Note: the PDK is modified. The flow below ran on IHP SG13G2 with a modified .lib file, in which the cells' delays, pin capacitances and power were randomly rescaled. The results are therefore not those of the original IHP SG13G2. The other PDK files (.lef, .gds, wire RC) are unchanged.

### config.mk
export PLATFORM = ihp-sg13g2
export DESIGN_NAME = fpadd_arbiter
export DESIGN_NICKNAME = d
export VERILOG_FILES = /design/src/rtl/fpadd_arbiter.sv
export SDC_FILE = /design/constraint.sdc
export NUM_CORES = 1
export LEC_CHECK = 0
export BUFFER_PORTS_ARGS = -buffer_cell sg13g2_buf_2
export CAP_MARGIN = 40
export CORE_AREA = 22 22 169 172
export CTS_CLUSTER_SIZE = 4
export DETAILED_ROUTE_END_ITERATION = 10
export DIE_AREA = 0 0 191 194
export LIB_FILES = /design/modified/sg13g2_stdcell_typ_1p20V_25C.lib
export PLACE_DENSITY = 0.84
export SLEW_MARGIN = 20
export SYNTH_ARGS = -nofsm -noshare
export SYNTH_HDL_FRONTEND = slang
export SYNTH_SLANG_ARGS = --single-unit
### constraint.sdc
create_clock -name Clock -period 1.6 [get_ports Clock]
set_input_delay 0.4 -clock Clock [delete_from_list [all_inputs] [get_ports Clock]]
set_output_delay 0.4 -clock Clock [all_outputs]
set_load 0.02 [all_outputs]
### src/rtl/fpadd_arbiter.sv
// rtl/fpadd_arbiter.sv - round-robin arbiter sharing one Go/Ready floating-point adder among NREQ requesters
// Define FPADD_ARB_TIMEOUT_EN to add a TIMEOUT-cycle wait-state watchdog that completes with Error.
module fpadd_arbiter #(
  parameter int NREQ         = 4,
  parameter int EXPBITS      = 8,
  parameter int MANTISSABITS = 23,
  parameter int TIMEOUT      = 64,
  localparam int W           = 1 + EXPBITS + MANTISSABITS
) (
  input  logic            Clock,
  input  logic            Reset,
  input  logic [NREQ-1:0] Req,
  input  logic [NREQ*W-1:0] OpA,
  input  logic [NREQ*W-1:0] OpB,
  output logic [NREQ-1:0] Grant,
  output logic [NREQ-1:0] Done,
  output logic [W-1:0]    Result,
  output logic            Error,
  output logic            AdderGo,
  output logic [W-1:0]    AdderA,
  output logic [W-1:0]    AdderB,
  input  logic            AdderReady,
  input  logic [W-1:0]    AdderResult
);
  localparam int PW = (NREQ > 1) ? $clog2(NREQ) : 1;

  typedef enum logic [2:0] {IDLE, ISSUE, WAITLOW, WAITHIGH, RESP} state_t;

  state_t        state;
  logic [PW-1:0] ptr;
  logic [PW-1:0] win;
  logic [PW-1:0] cand;
  logic [PW-1:0] next_ptr;
  logic          found;
  logic [W-1:0]  op_a [NREQ];
  logic [W-1:0]  op_b [NREQ];

  for (genvar i = 0; i < NREQ; i++) begin : g_slice
    assign op_a[i] = OpA[i*W +: W];
    assign op_b[i] = OpB[i*W +: W];
  end

  // First requester at or above the pointer, wrapping; the pointer slot has top priority.
  always_comb begin
    found = 1'b0;
    win   = '0;
    cand  = '0;
    for (int k = 0; k < NREQ; k++) begin
      cand = PW'((int'(ptr) + k) % NREQ);
      if (!found && Req[cand]) begin
        found = 1'b1;
        win   = cand;
      end
    end
  end

  assign next_ptr = PW'((int'(win) + 1) % NREQ);

`ifdef FPADD_ARB_TIMEOUT_EN
  localparam int CW = $clog2(TIMEOUT + 1);
  logic [CW-1:0] wait_cnt;
  logic          timed_out;
  // Fires on the edge where the count reaches TIMEOUT cycles spent waiting.
  assign timed_out = (wait_cnt == CW'(TIMEOUT - 1));
`else
  // Watchdog compiled out: Error is constant 0.
  assign Error = (TIMEOUT < 0);
`endif

  always_ff @(posedge Clock) begin
    if (Reset) begin
      state   <= IDLE;
      ptr     <= '0;
      Grant   <= '0;
      Done    <= '0;
      AdderGo <= 1'b0;
      Result  <= '0;
      AdderA  <= '0;
      AdderB  <= '0;
`ifdef FPADD_ARB_TIMEOUT_EN
      Error    <= 1'b0;
      wait_cnt <= '0;
`endif
    end else begin
      Done    <= '0;
      AdderGo <= 1'b0;
`ifdef FPADD_ARB_TIMEOUT_EN
      Error   <= 1'b0;
`endif
      case (state)
        IDLE: begin
          if (found) begin
            Grant   <= NREQ'(1) << win;
            AdderA  <= op_a[win];
            AdderB  <= op_b[win];
            ptr     <= next_ptr;
            AdderGo <= 1'b1;
            state   <= ISSUE;
          end
        end
        ISSUE: begin
          state <= WAITLOW;
`ifdef FPADD_ARB_TIMEOUT_EN
          wait_cnt <= '0;
`endif
        end
        // A Ready still high here is left over from the previous operation.
        WAITLOW: begin
`ifdef FPADD_ARB_TIMEOUT_EN
          wait_cnt <= wait_cnt + CW'(1);
          if (timed_out) begin
            Done   <= Grant;
            Grant  <= '0;
            Result <= '0;
            Error  <= 1'b1;
            state  <= RESP;
          end else if (!AdderReady) begin
            state <= WAITHIGH;
          end
`else
          if (!AdderReady) state <= WAITHIGH;
`endif
        end
        WAITHIGH: begin
`ifdef FPADD_ARB_TIMEOUT_EN
          wait_cnt <= wait_cnt + CW'(1);
`endif
          if (AdderReady) begin
            Result <= AdderResult;
            Done   <= Grant;
            Grant  <= '0;
            state  <= RESP;
          end
`ifdef FPADD_ARB_TIMEOUT_EN
          else if (timed_out) begin
            Done   <= Grant;
            Grant  <= '0;
            Result <= '0;
            Error  <= 1'b1;
            state  <= RESP;
          end
`endif
        end
        RESP: state <= IDLE;
        default: state <= IDLE;
      endcase
    end
  end

endmodule

### ihp-sg13g2_excerpts/config.mk
# Some lines of ihp-sg13g2/config.mk
# The design's config.mk overrides what is set with ?=.
export DONT_USE_CELLS += \
sg13g2_lgcp_1 \
sg13g2_sighold \
sg13g2_slgcp_1 \
sg13g2_dfrbp_2
export IO_PLACER_V ?= Metal2
export IO_PLACER_H ?= Metal3
export MIN_ROUTING_LAYER    ?= Metal2
export MAX_ROUTING_LAYER    ?= Metal5
### ihp-sg13g2_excerpts/tech.lef
# Some lines of ihp-sg13g2/lef/sg13g2_tech.lef
LAYER Metal2
  TYPE ROUTING ;
  DIRECTION VERTICAL ;
  PITCH 0.48 ;
  WIDTH 0.20 ;
END Metal2
LAYER Metal3
  TYPE ROUTING ;
  DIRECTION HORIZONTAL ;
  PITCH 0.42 ;
  WIDTH 0.20 ;
END Metal3
LAYER Metal4
  TYPE ROUTING ;
  DIRECTION VERTICAL ;
  PITCH 0.48 ;
  WIDTH 0.20 ;
END Metal4
LAYER Metal5
  TYPE ROUTING ;
  DIRECTION HORIZONTAL ;
  PITCH 0.42 ;
  WIDTH 0.20 ;
END Metal5
# Some lines of ihp-sg13g2/lef/sg13g2_stdcell.lef
SITE CoreSite
  CLASS CORE ;
  SIZE 0.48 BY 3.78 ;
END CoreSite
### ihp-sg13g2_excerpts/setRC.tcl
# Some lines of ihp-sg13g2/setRC.tcl
# Resistance in kohm and capacitance in pF, per um of wire. Final timing uses extracted values instead.
set_layer_rc -layer Metal2 -resistance 2.53519E-03 -capacitance 1.69121E-04
set_layer_rc -layer Metal3 -resistance 1.54329E-03 -capacitance 1.82832E-04
set_layer_rc -layer Metal4 -resistance 6.31424E-04 -capacitance 1.66454E-04
set_layer_rc -layer Metal5 -resistance 6.84051E-04 -capacitance 8.57431E-05
set_wire_rc -signal -resistance 2.07259E-03 -capacitance 1.73072E-04
set_wire_rc -clock -resistance 2.48603E-03 -capacitance 1.44812E-04
### ihp-sg13g2_excerpts/modified/cells.lib
/* modified .lib: these are not the original PDK's values */
/* An excerpt, not the whole library; the values are the modified ones that the flow read. Cells:
   for some kinds of gate, the type with the most total area after synthesis. It also covers part of
   the worst setup path after synthesis. Some of that path's arcs have their delay table, with only
   the index points near the path's slews and loads. Where several tables fit an arc's edges, the
   slowest sets its delay; tables that set no delay on this path are left out. The other tables are
   samples, cut to their first index points. Everything else is left out. */
/* /design/modified/sg13g2_stdcell_typ_1p20V_25C.lib (modified) */
library (sg13g2_stdcell_typ_1p20V_25C) {
  delay_model : table_lookup;
  capacitive_load_unit (1,pf);
  leakage_power_unit : "1pW";
  time_unit : "1ns";
  voltage_unit : "1V";
  nom_voltage : 1.2;
  power_lut_template (POWER_7x7ds1) {
    variable_1 : input_transition_time;
    variable_2 : total_output_net_capacitance;
  }
  lu_table_template (TIMING_DELAY_7x7ds1) {
    variable_1 : input_net_transition;
    variable_2 : total_output_net_capacitance;
  }
  power_lut_template (passive_POWER_7x1ds1) {
    variable_1 : input_transition_time;
  }
  cell (sg13g2_a221oi_1) {
    area : 14.5152;
    cell_leakage_power : 217.841;
    pin (Y) {
      direction : "output";
      function : "!((A1*A2)+(B1*B2)+C1)";
      max_capacitance : 0.3;
      timing () {
        related_pin : "B1";
        timing_sense : negative_unate;
        timing_type : combinational;
        when : "(A1 * !A2 * B2 * !C1)";
        cell_rise (TIMING_DELAY_7x7ds1) {
          index_1 ("0.0186, 0.0966, 0.174");
          index_2 ("0.001, 0.0234, 0.039");
          values ( \
            "0.0811203, 0.251797, 0.368719", \
            "0.103789, 0.277058, 0.394487", \
            "0.120348, 0.299129, 0.416854" \
          );
        }
      }
      timing () {
        related_pin : "C1";
        timing_sense : negative_unate;
        timing_type : combinational;
        when : "(!A1 * !A2 * B1 * !B2)";
        cell_fall (TIMING_DELAY_7x7ds1) {
          index_1 ("0.0186, 0.0966");
          index_2 ("0.001, 0.0234");
          values ( \
            "0.0213912, 0.0651602", \
            "0.0427093, 0.104756" \
          );
        }
      }
      internal_power () {
        related_pin : "C1";
        rise_power (POWER_7x7ds1) {
          index_1 ("0.0186, 0.0966");
          index_2 ("0.001, 0.0234");
          values ( \
            "0.00201086, 0.00217946", \
            "0.00193355, 0.00205051" \
          );
        }
      }
    }
    pin (A1) {
      direction : "input";
      capacitance : 0.00204692;
      rise_capacitance : 0.00202946;
      fall_capacitance : 0.00206438;
    }
    pin (A2) {
      direction : "input";
      capacitance : 0.0020717;
      rise_capacitance : 0.00210502;
      fall_capacitance : 0.00203839;
    }
    pin (B1) {
      direction : "input";
      capacitance : 0.00201793;
      rise_capacitance : 0.00201218;
      fall_capacitance : 0.00202367;
    }
    pin (B2) {
      direction : "input";
      capacitance : 0.00208421;
      rise_capacitance : 0.00212882;
      fall_capacitance : 0.0020396;
    }
    pin (C1) {
      direction : "input";
      capacitance : 0.00197057;
      rise_capacitance : 0.00202403;
      fall_capacitance : 0.00191712;
    }
  }
  cell (sg13g2_and2_1) {
    area : 9.072;
    cell_leakage_power : 268.34;
    pin (X) {
      direction : "output";
      function : "(A*B)";
      max_capacitance : 0.3;
      timing () {
        related_pin : "A";
        timing_sense : positive_unate;
        timing_type : combinational;
        cell_rise (TIMING_DELAY_7x7ds1) {
          index_1 ("0.0186, 0.0966");
          index_2 ("0.001, 0.0234");
          values ( \
            "0.0543639, 0.110767", \
            "0.0807595, 0.137961" \
          );
        }
      }
    }
    pin (A) {
      direction : "input";
      capacitance : 0.00221203;
      rise_capacitance : 0.0022136;
      fall_capacitance : 0.00221044;
    }
    pin (B) {
      direction : "input";
      capacitance : 0.00220642;
      rise_capacitance : 0.00225286;
      fall_capacitance : 0.00215998;
    }
  }
  cell (sg13g2_buf_1) {
    area : 7.2576;
    cell_leakage_power : 197.467;
    pin (X) {
      direction : "output";
      function : "A";
      max_capacitance : 0.3;
    }
    pin (A) {
      direction : "input";
      capacitance : 0.00199178;
      rise_capacitance : 0.0020176;
      fall_capacitance : 0.00196596;
    }
  }
  cell (sg13g2_buf_8) {
    area : 23.5872;
    pin (X) {
      direction : "output";
      function : "A";
      max_capacitance : 2.4;
      timing () {
        related_pin : "A";
        timing_sense : positive_unate;
        timing_type : combinational;
        cell_rise (TIMING_DELAY_7x7ds1) {
          index_1 ("0.0186, 0.0966, 0.174");
          index_2 ("0.001, 0.1872, 0.312");
          values ( \
            "0.03017, 0.0695039, 0.0931921", \
            "0.0505864, 0.0905553, 0.114163", \
            "0.063869, 0.104898, 0.128455" \
          );
        }
        cell_fall (TIMING_DELAY_7x7ds1) {
          index_1 ("0.0186, 0.0966");
          index_2 ("0.001, 0.1872, 0.312");
          values ( \
            "0.034042, 0.0694354, 0.0887231", \
            "0.0541069, 0.0901535, 0.109474" \
          );
        }
      }
    }
    pin (A) {
      direction : "input";
      capacitance : 0.00753789;
      rise_capacitance : 0.00766379;
      fall_capacitance : 0.00741199;
    }
  }
  cell (sg13g2_dfrbpq_1) {
    area : 48.9888;
    cell_leakage_power : 658.566;
    pin (Q) {
      direction : "output";
      function : "IQ";
      max_capacitance : 0.3;
      timing () {
        related_pin : "CLK";
        timing_sense : non_unate;
        timing_type : rising_edge;
        cell_rise (TIMING_DELAY_7x7ds1) {
          index_1 ("0.0186, 0.0966, 0.174");
          index_2 ("0.001, 0.0234, 0.039");
          values ( \
            "0.0844085, 0.11964, 0.143031", \
            "0.104697, 0.140239, 0.163692", \
            "0.118558, 0.154035, 0.177482" \
          );
        }
      }
    }
    pin (CLK) {
      direction : "input";
      capacitance : 0.00282507;
      rise_capacitance : 0.00302874;
      fall_capacitance : 0.00258746;
      internal_power () {
        rise_power (passive_POWER_7x1ds1) {
          index_1 ("0.0186, 0.0966");
          values ( \
            "0.00607574, 0.00586328" \
          );
        }
      }
    }
    pin (D) {
      direction : "input";
      capacitance : 0.00144801;
      rise_capacitance : 0.00143772;
      fall_capacitance : 0.00145831;
    }
    pin (RESET_B) {
      direction : "input";
      capacitance : 0.00518839;
      rise_capacitance : 0.00519852;
      fall_capacitance : 0.00517995;
    }
    ff (IQ,IQN) {
      clear : "RESET_B'";
      clocked_on : "CLK";
      next_state : "D";
    }
  }
  cell (sg13g2_inv_1) {
    area : 5.4432;
    cell_leakage_power : 65.5233;
    pin (Y) {
      direction : "output";
      function : "!(A)";
      max_capacitance : 0.3;
      timing () {
        related_pin : "A";
        timing_sense : negative_unate;
        timing_type : combinational;
        cell_rise (TIMING_DELAY_7x7ds1) {
          index_1 ("0.0186, 0.0966");
          index_2 ("0.001, 0.0234, 0.039");
          values ( \
            "0.0119275, 0.0492402, 0.0743195", \
            "0.0231034, 0.0738798, 0.0999584" \
          );
        }
      }
    }
    pin (A) {
      direction : "input";
      capacitance : 0.00194987;
      rise_capacitance : 0.00198506;
      fall_capacitance : 0.00191468;
    }
  }
  cell (sg13g2_nand2_1) {
    area : 7.2576;
    cell_leakage_power : 138.93;
    pin (Y) {
      direction : "output";
      function : "!(A*B)";
      max_capacitance : 0.3;
      timing () {
        related_pin : "A";
        timing_sense : negative_unate;
        timing_type : combinational;
        cell_rise (TIMING_DELAY_7x7ds1) {
          index_1 ("0.0186, 0.0966");
          index_2 ("0.001, 0.0234");
          values ( \
            "0.0197647, 0.0755685", \
            "0.0380239, 0.112676" \
          );
        }
      }
      internal_power () {
        related_pin : "B";
        rise_power (POWER_7x7ds1) {
          index_1 ("0.0186, 0.0966, 0.174");
          index_2 ("0.001, 0.0234, 0.039");
          values ( \
            "0.00120843, 0.00129983, 0.00128454", \
            "0.00111393, 0.0012155, 0.00121872", \
            "0.001186, 0.0011773, 0.00120029" \
          );
        }
      }
    }
    pin (A) {
      direction : "input";
      capacitance : 0.00256848;
      rise_capacitance : 0.0026056;
      fall_capacitance : 0.00253136;
    }
    pin (B) {
      direction : "input";
      capacitance : 0.00265053;
      rise_capacitance : 0.00275547;
      fall_capacitance : 0.00254558;
    }
  }
  cell (sg13g2_nor2_1) {
    area : 7.2576;
    cell_leakage_power : 135.165;
    pin (Y) {
      direction : "output";
      function : "!(A+B)";
      max_capacitance : 0.3;
      timing () {
        related_pin : "A";
        timing_sense : negative_unate;
        timing_type : combinational;
        cell_rise (TIMING_DELAY_7x7ds1) {
          index_1 ("0.0186, 0.0966");
          index_2 ("0.001, 0.0234");
          values ( \
            "0.0360752, 0.148709", \
            "0.0564251, 0.175474" \
          );
        }
      }
    }
    pin (A) {
      direction : "input";
      capacitance : 0.00297987;
      rise_capacitance : 0.00295194;
      fall_capacitance : 0.0030078;
    }
    pin (B) {
      direction : "input";
      capacitance : 0.00286068;
      rise_capacitance : 0.00293291;
      fall_capacitance : 0.00278843;
    }
  }
  cell (sg13g2_o21ai_1) {
    area : 9.072;
    cell_leakage_power : 205.157;
    pin (Y) {
      direction : "output";
      function : "!((A1+A2)*B1)";
      max_capacitance : 0.3;
      timing () {
        related_pin : "A2";
        timing_sense : negative_unate;
        timing_type : combinational;
        cell_rise (TIMING_DELAY_7x7ds1) {
          index_1 ("0.0186, 0.0966");
          index_2 ("0.001, 0.0234");
          values ( \
            "0.0532203, 0.196891", \
            "0.0799866, 0.229313" \
          );
        }
      }
    }
    pin (A1) {
      direction : "input";
      capacitance : 0.00262981;
      rise_capacitance : 0.00270206;
      fall_capacitance : 0.00255756;
    }
    pin (A2) {
      direction : "input";
      capacitance : 0.00260567;
      rise_capacitance : 0.00275148;
      fall_capacitance : 0.00245985;
    }
    pin (B1) {
      direction : "input";
      capacitance : 0.00250351;
      rise_capacitance : 0.0025737;
      fall_capacitance : 0.00243332;
    }
  }
  cell (sg13g2_or2_1) {
    area : 9.072;
    cell_leakage_power : 219.449;
    pin (X) {
      direction : "output";
      function : "(A+B)";
      max_capacitance : 0.3;
      timing () {
        related_pin : "B";
        timing_sense : positive_unate;
        timing_type : combinational;
        cell_rise (TIMING_DELAY_7x7ds1) {
          index_1 ("0.0186, 0.0966");
          index_2 ("0.001, 0.0234, 0.039");
          values ( \
            "0.0422745, 0.095431, 0.130524", \
            "0.0699553, 0.123676, 0.158889" \
          );
        }
      }
    }
    pin (A) {
      direction : "input";
      capacitance : 0.00170344;
      rise_capacitance : 0.00169692;
      fall_capacitance : 0.00170995;
    }
    pin (B) {
      direction : "input";
      capacitance : 0.00158501;
      rise_capacitance : 0.00162078;
      fall_capacitance : 0.00154924;
    }
  }
  cell (sg13g2_or3_1) {
    area : 12.7008;
    pin (X) {
      direction : "output";
      function : "(A+B+C)";
      max_capacitance : 0.3;
      timing () {
        related_pin : "A";
        timing_sense : positive_unate;
        timing_type : combinational;
        cell_fall (TIMING_DELAY_7x7ds1) {
          index_1 ("0.0186, 0.0966, 0.174");
          index_2 ("0.001, 0.0234");
          values ( \
            "0.107702, 0.168406", \
            "0.129578, 0.190408", \
            "0.14485, 0.206638" \
          );
        }
      }
    }
    pin (A) {
      direction : "input";
      capacitance : 0.00179002;
      rise_capacitance : 0.00179732;
      fall_capacitance : 0.00178273;
    }
    pin (B) {
      direction : "input";
      capacitance : 0.00174406;
      rise_capacitance : 0.00176942;
      fall_capacitance : 0.00171871;
    }
    pin (C) {
      direction : "input";
      capacitance : 0.00165813;
      rise_capacitance : 0.00172458;
      fall_capacitance : 0.00159168;
    }
  }
  cell (sg13g2_tiehi) {
    area : 7.2576;
    cell_leakage_power : 55.7435;
    pin (L_HI) {
      direction : "output";
      function : "1";
    }
  }
}
# results with the modified .lib
=== Cells and area after synthesis, for the excerpt's cell types ===
{| class="wikitable"
|+ Cells by type
! library cell !! count !! area of all instances (um^2)
|-
| dfrbpq_1 || 110 || 5388.8
|-
| a221oi_1 || 130 || 1887.0
|-
| nand2_1 || 70 || 508.0
|-
| inv_1 || 68 || 370.1
|-
| buf_1 || 40 || 290.3
|-
| buf_8 || 10 || 235.9
|-
| nor2_1 || 10 || 72.6
|-
| o21ai_1 || 6 || 54.4
|-
| or2_1 || 5 || 45.4
|-
| and2_1 || 4 || 36.3
|-
| or3_1 || 1 || 12.7
|-
| tiehi || 1 || 7.3
|-
| types not in the excerpt (13) || 140 || 1445.5
|-
| total || 595 || 10354.2
|}

=== Cell delays on the worst setup path before layout ===
No wires, ideal clock.

* Path kind: input to register
* Arrival at the input port: 0.4000 ns

{| class="wikitable"
|+ Arc by arc
! library cell !! arc !! transitions !! input transition (ns) !! output load (pF) !! cell delay (ns) !! arrival at the output (ns)
|-
| buf_8 || A to X || fall to fall || 0.0000 || 0.0181 || 0.0325 || 0.4325
|-
| or3_1 || A to X || fall to fall || 0.0118 || 0.0049 || 0.1163 || 0.5488
|-
| o21ai_1 || A2 to Y || fall to rise || 0.0323 || 0.0066 || 0.0942 || 0.6430
|-
| or2_1 || B to X || rise to rise || 0.0934 || 0.0077 || 0.0848 || 0.7278
|-
| buf_8 || A to X || rise to rise || 0.0352 || 0.0742 || 0.0500 || 0.7778
|-
| buf_8 || A to X || rise to rise || 0.0272 || 0.0211 || 0.0367 || 0.8145
|-
| a221oi_1 || C1 to Y || rise to fall || 0.0132 || 0.0020 || 0.0219 || 0.8364
|-
| a221oi_1 || B1 to Y || fall to rise || 0.0514 || 0.0014 || 0.0940 || 0.9304
|}

* Arrival time: 0.9304 ns
* Required time: 1.5278 ns
* Path slack: 0.5974 ns

# results with the modified .lib
==> impl_results.html <==
<table>
<tr><th>Metric</th><th>Value</th></tr>
<tr><th colspan="2">Floorplanning</th></tr>
<tr><td>Starting density of the core</td><td>0.478</td></tr>
<tr><td>Tapcell Cnt</td><td>0</td></tr>
<tr><td>Die extent in x</td><td>191 um</td></tr>
<tr><td>Cell row count</td><td>39</td></tr>
<tr><td>Die footprint</td><td>37100 um2</td></tr>
<tr><td>Boundary pin count</td><td>401</td></tr>
<tr><td>Core Footprint</td><td>between 20000 and 25000 um2</td></tr>
<tr><td>Die H</td><td>~190 um</td></tr>
<tr><th colspan="2">Pwr</th></tr>
<tr><td>Leakage Power</td><td>598 nW</td></tr>
<tr><td>Power per cell area</td><td>338 nW/um2</td></tr>
<tr><td>Design Power</td><td>approximately 5.2 mW</td></tr>
<tr><td>IR drop worst, VDD</td><td>~2.5 mV</td></tr>
<tr><th colspan="2">Routing</th></tr>
<tr><td>Drt initial violations</td><td>around 510</td></tr>
<tr><td>Via count</td><td>6565</td></tr>
<tr><td>Final routed wirelength across all metal layers</td><td>approximately 35 mm</td></tr>
<tr><td>Final routed DRC violation total</td><td>0</td></tr>
<tr><td>Highest routing layer actually used</td><td>Metal5</td></tr>
<tr><td>Metal4 Routed Length</td><td>1.42 mm</td></tr>
<tr><td>Routed length per instance</td><td>just over 30 um</td></tr>
<tr><td>Post-route ant nets</td><td>0</td></tr>
<tr><td>Router iterations before antenna repair</td><td>5</td></tr>
<tr><td>Metal2 wire length</td><td>approximately 18 mm</td></tr>
<tr><td>Metal3 wire length</td><td>around 15 mm</td></tr>
<tr><td>Ratio of routed vias to standard cells</td><td>about 5.7</td></tr>
<tr><th colspan="2">Critical path</th></tr>
<tr><td>Type of element launching the critical path</td><td>input pin</td></tr>
<tr><td>Max FO, Critical Path</td><td>8</td></tr>
<tr><td>Data arrival time of the critical path</td><td>~1.2 ns</td></tr>
<tr><td>Worst path slowest cell</td><td>or2_1</td></tr>
<tr><td>Largest stage delay on the critical path</td><td>approximately 0.14 ns</td></tr>
<tr><td>Category of the critical setup timing path</td><td>in2reg</td></tr>
<tr><td>CP Capture Type</td><td>register</td></tr>
<tr><td>Data required time at the worst endpoint</td><td>between 1.5 and 2 ns</td></tr>
<tr><td>Cell breakdown of the critical path</td><td>buf_2 &gt; or3_1 &gt; o21ai_1 &gt; or2_1 &gt; buf_1 &gt; buf_1 &gt; buf_1 &gt; a221oi_1 &gt; a221oi_1</td></tr>
<tr><td>Most common cell type on the critical path</td><td>buf_1</td></tr>
<tr><th colspan="2">Status</th></tr>
<tr><td>Result of the run</td><td>complete, but fails checks</td></tr>
<tr><td>Violated checks</td><td>max-fanout violations</td></tr>
<tr><th colspan="2">STA</th></tr>
<tr><td>Final Worst Setup Slack</td><td>~0.42 ns</td></tr>
<tr><td>Fin. max-slew vios</td><td>0</td></tr>
<tr><td>Final period utilization</td><td>0.736</td></tr>
<tr><td>Clock period minus worst slack</td><td>~1.2 ns</td></tr>
<tr><td>Total of endpoints with negative setup slack in the final report</td><td>0</td></tr>
<tr><td>Worst max-slew margin expressed relative to the limit</td><td>0.933</td></tr>
<tr><td>RSZ-0062 raised after global routing</td><td>false</td></tr>
<tr><td>Hold Violations, Final</td><td>0</td></tr>
<tr><td>Final worst hold slack</td><td>around 0.16 ns</td></tr>
<tr><td>Number of max-fanout violations in the final report</td><td>1</td></tr>
<tr><td>Setup skew after layout</td><td>about 0.0046 ns</td></tr>
<tr><td>Slew at the pin closest to its max-slew limit</td><td>approximately 0.17 ns</td></tr>
<tr><td>Final total negative setup slack</td><td>0 ns</td></tr>
<tr><td>Max Clk Rate</td><td>approximately 850 MHz</td></tr>
<tr><th colspan="2">GRT</th></tr>
<tr><td>Number of antenna violations at the first check in global routing</td><td>0</td></tr>
<tr><td>Global-route wire length before repair</td><td>about 50 mm</td></tr>
<tr><td>Combined global-route utilization of all metal layers</td><td>0.120</td></tr>
<tr><td>Via count of the first global-routing pass</td><td>~6700</td></tr>
<tr><td>Grt total ovfl</td><td>0</td></tr>
<tr><td>Maximum number of pins on one net before global-route repair</td><td>17</td></tr>
<tr><th colspan="2">CTS</th></tr>
<tr><td>Maximum clock insertion buffer count</td><td>2</td></tr>
<tr><td>Clock tree from TritonCTS</td><td>done</td></tr>
<tr><td>Number of buffers added to fix hold violations after cts</td><td>0</td></tr>
<tr><td>Post-cts resize count</td><td>0</td></tr>
<tr><td>Source-to-sink clock delay at the later pin of the worst-skew pair</td><td>about 0.14 ns</td></tr>
<tr><td>Clock-pin slew on the worst setup and hold paths</td><td>about 0.01 ns</td></tr>
<tr><td>Clock Sink Count</td><td>110</td></tr>
<tr><td>Total number of H-tree levels</td><td>4</td></tr>
<tr><td>Total clock buffers created by CTS</td><td>17</td></tr>
<tr><td>Root Driver</td><td>buf_8</td></tr>
<tr><td>Number of post-CTS setup repair buffers</td><td>0</td></tr>
<tr><th colspan="2">Cells and area</th></tr>
<tr><td>Count of filler cells inserted in the layout</td><td>approximately 1000</td></tr>
<tr><td>Proportion of layout cells with a drive suffix above 1</td><td>0.372</td></tr>
<tr><td>Diode count</td><td>0</td></tr>
<tr><td>Area delta synth-&gt;final</td><td>49.5%</td></tr>
<tr><td>Final Net Count</td><td>1440</td></tr>
<tr><th colspan="2">Synthesis</th></tr>
<tr><td>Mapped Avg Cell Area</td><td>17.4 um2</td></tr>
<tr><td>Cell area after technology mapping</td><td>10400 um2</td></tr>
<tr><td>Number of cells produced by synthesis</td><td>between 500 and 600</td></tr>
<tr><td>Register bit count reported by yosys</td><td>110</td></tr>
<tr><td>Warnings from Yosys</td><td>1</td></tr>
<tr><td>Synth cell types</td><td>25</td></tr>
<tr><td>Post-synthesis sequential area ratio</td><td>0.520</td></tr>
<tr><th colspan="2">Placement</th></tr>
<tr><td>Post-placement setup slack</td><td>between 0.2 and 0.3 ns</td></tr>
<tr><td>Global placement routability congestion</td><td>roughly 0.63</td></tr>
<tr><td># port buffers</td><td>399</td></tr>
<tr><td>Detailed Place HPWL</td><td>roughly 30 mm</td></tr>
<tr><th colspan="2">Flow run</th></tr>
<tr><td>Max_cap viols</td><td>0</td></tr>
<tr><th colspan="2">Hold path</th></tr>
<tr><td>Min-delay worst type</td><td>reg2reg</td></tr>
</table>
[flip-flops by register name (all words and copies together), names as in the netlist]
signal	cells
state	3
AdderB	32
AdderGo	1
AdderA	32
Grant	4
ptr	2
Done	4
Result	32
[through the flow]
step                      utilization  std cells  cell area, um2
after detailed placement        0.679       1126           14700
after floorplan                     -        704           11100
after global routing            0.715       1145           15500
after global placement          0.679       1126           14700
final                           0.715       1145           15500
after CTS                       0.715       1145           15500
[synth_stat cells, drive strengths merged]
master    n  share of area
o21ai     6         0.0053
buf      68          0.072
nand2    70          0.049
nor2b     1        0.00088
dfrbpq  110           0.52
nor2     11         0.0081
a21oi    40          0.036
a221oi  130           0.18
a22oi    64          0.067
inv      68          0.036
or3       1         0.0012
tiehi     1        0.00070
a21o      1         0.0012
nand3     5         0.0044
and2      4         0.0035
tielo     1        0.00070
nand2b    3         0.0026
or2       5         0.0044
nor3      6         0.0053
[layout by cell type (no fill, tap or decap), types with 3 or more instances in the layout]
master,synthesis,layout
a21oi_1,39,39
a221oi_1,130,130
a22oi_1,64,64
and2_1,4,4
buf_1,40,85
buf_16,1,16
buf_2,14,404
buf_4,3,3
dfrbpq_1,110,110
inv_1,68,68
nand2_1,70,70
nand2b_1,3,3
nand3_1,5,5
nor2_1,10,10
nor3_1,6,6
o21ai_1,6,6
or2_1,5,5
tiehi,1,110
[layout make-up]
type                            count  area, um2  share of cell area
Clock buffer                       19        778              0.0503
Inverter                           68        370              0.0239
Multi-Input combinational cell    347       3840               0.248
Sequential cell                   110       5390               0.348
Tie cell                          111        806              0.0520
Timing Repair Buffer              490       4300               0.278
[worst max-delay path, delay by kind of cell]
| family | cells | cell delay [ns] |
|---|---|---|
| buffers and inverters | 4 | 0.28 |
| and+or+nand+nor | 2 | 0.27 |
| AOI/OAI and AO/OA | 3 | 0.27 |
[path summary, 6_finish.rpt]
check | cells after the start | endpoint | from | slack [ns]
max reg2reg | 8 | AdderA[2]$_SDFFE_PP0P_ | ptr[1]$_SDFFE_PP0P_ | 0.66
min reg2reg | 1 | Done[3]$_SDFF_PP0_ | Grant[3]$_SDFFE_PP0P_ | 0.16
min | 1 | Done[3]$_SDFF_PP0_ | Grant[3]$_SDFFE_PP0P_ | 0.16
max | 9 | AdderB[4]$_SDFFE_PP0P_ | Req[1] | 0.42
[logic make-up (layout without fill, tap and decap cells)]
group / count (synthesis) / count (layout) / share of synthesized area
compound gates: 241 / 241 / 0.291
other cells: 2 / 111 / 0.00140
flops: 110 / 110 / 0.520
buf+inv: 136 / 577 / 0.107
simple gates: 106 / 106 / 0.0794
[where the power goes]
| group | internal [mW] | switching, mW |
|---|---|---|
| registers | 2.30 | 0.0990 |
| clock network | 0.812 | 0.736 |
| logic | 0.381 | 0.904 |
| total | 3.50 | 1.74 |
[layer usage]
metal	vias to the layer above	track usage
Metal1	3337	-
Metal2	3011	0.311
Metal3	215	0.184
Metal4	2	0.00371
Metal5	-	0
(Power assumes the default switching activity.)
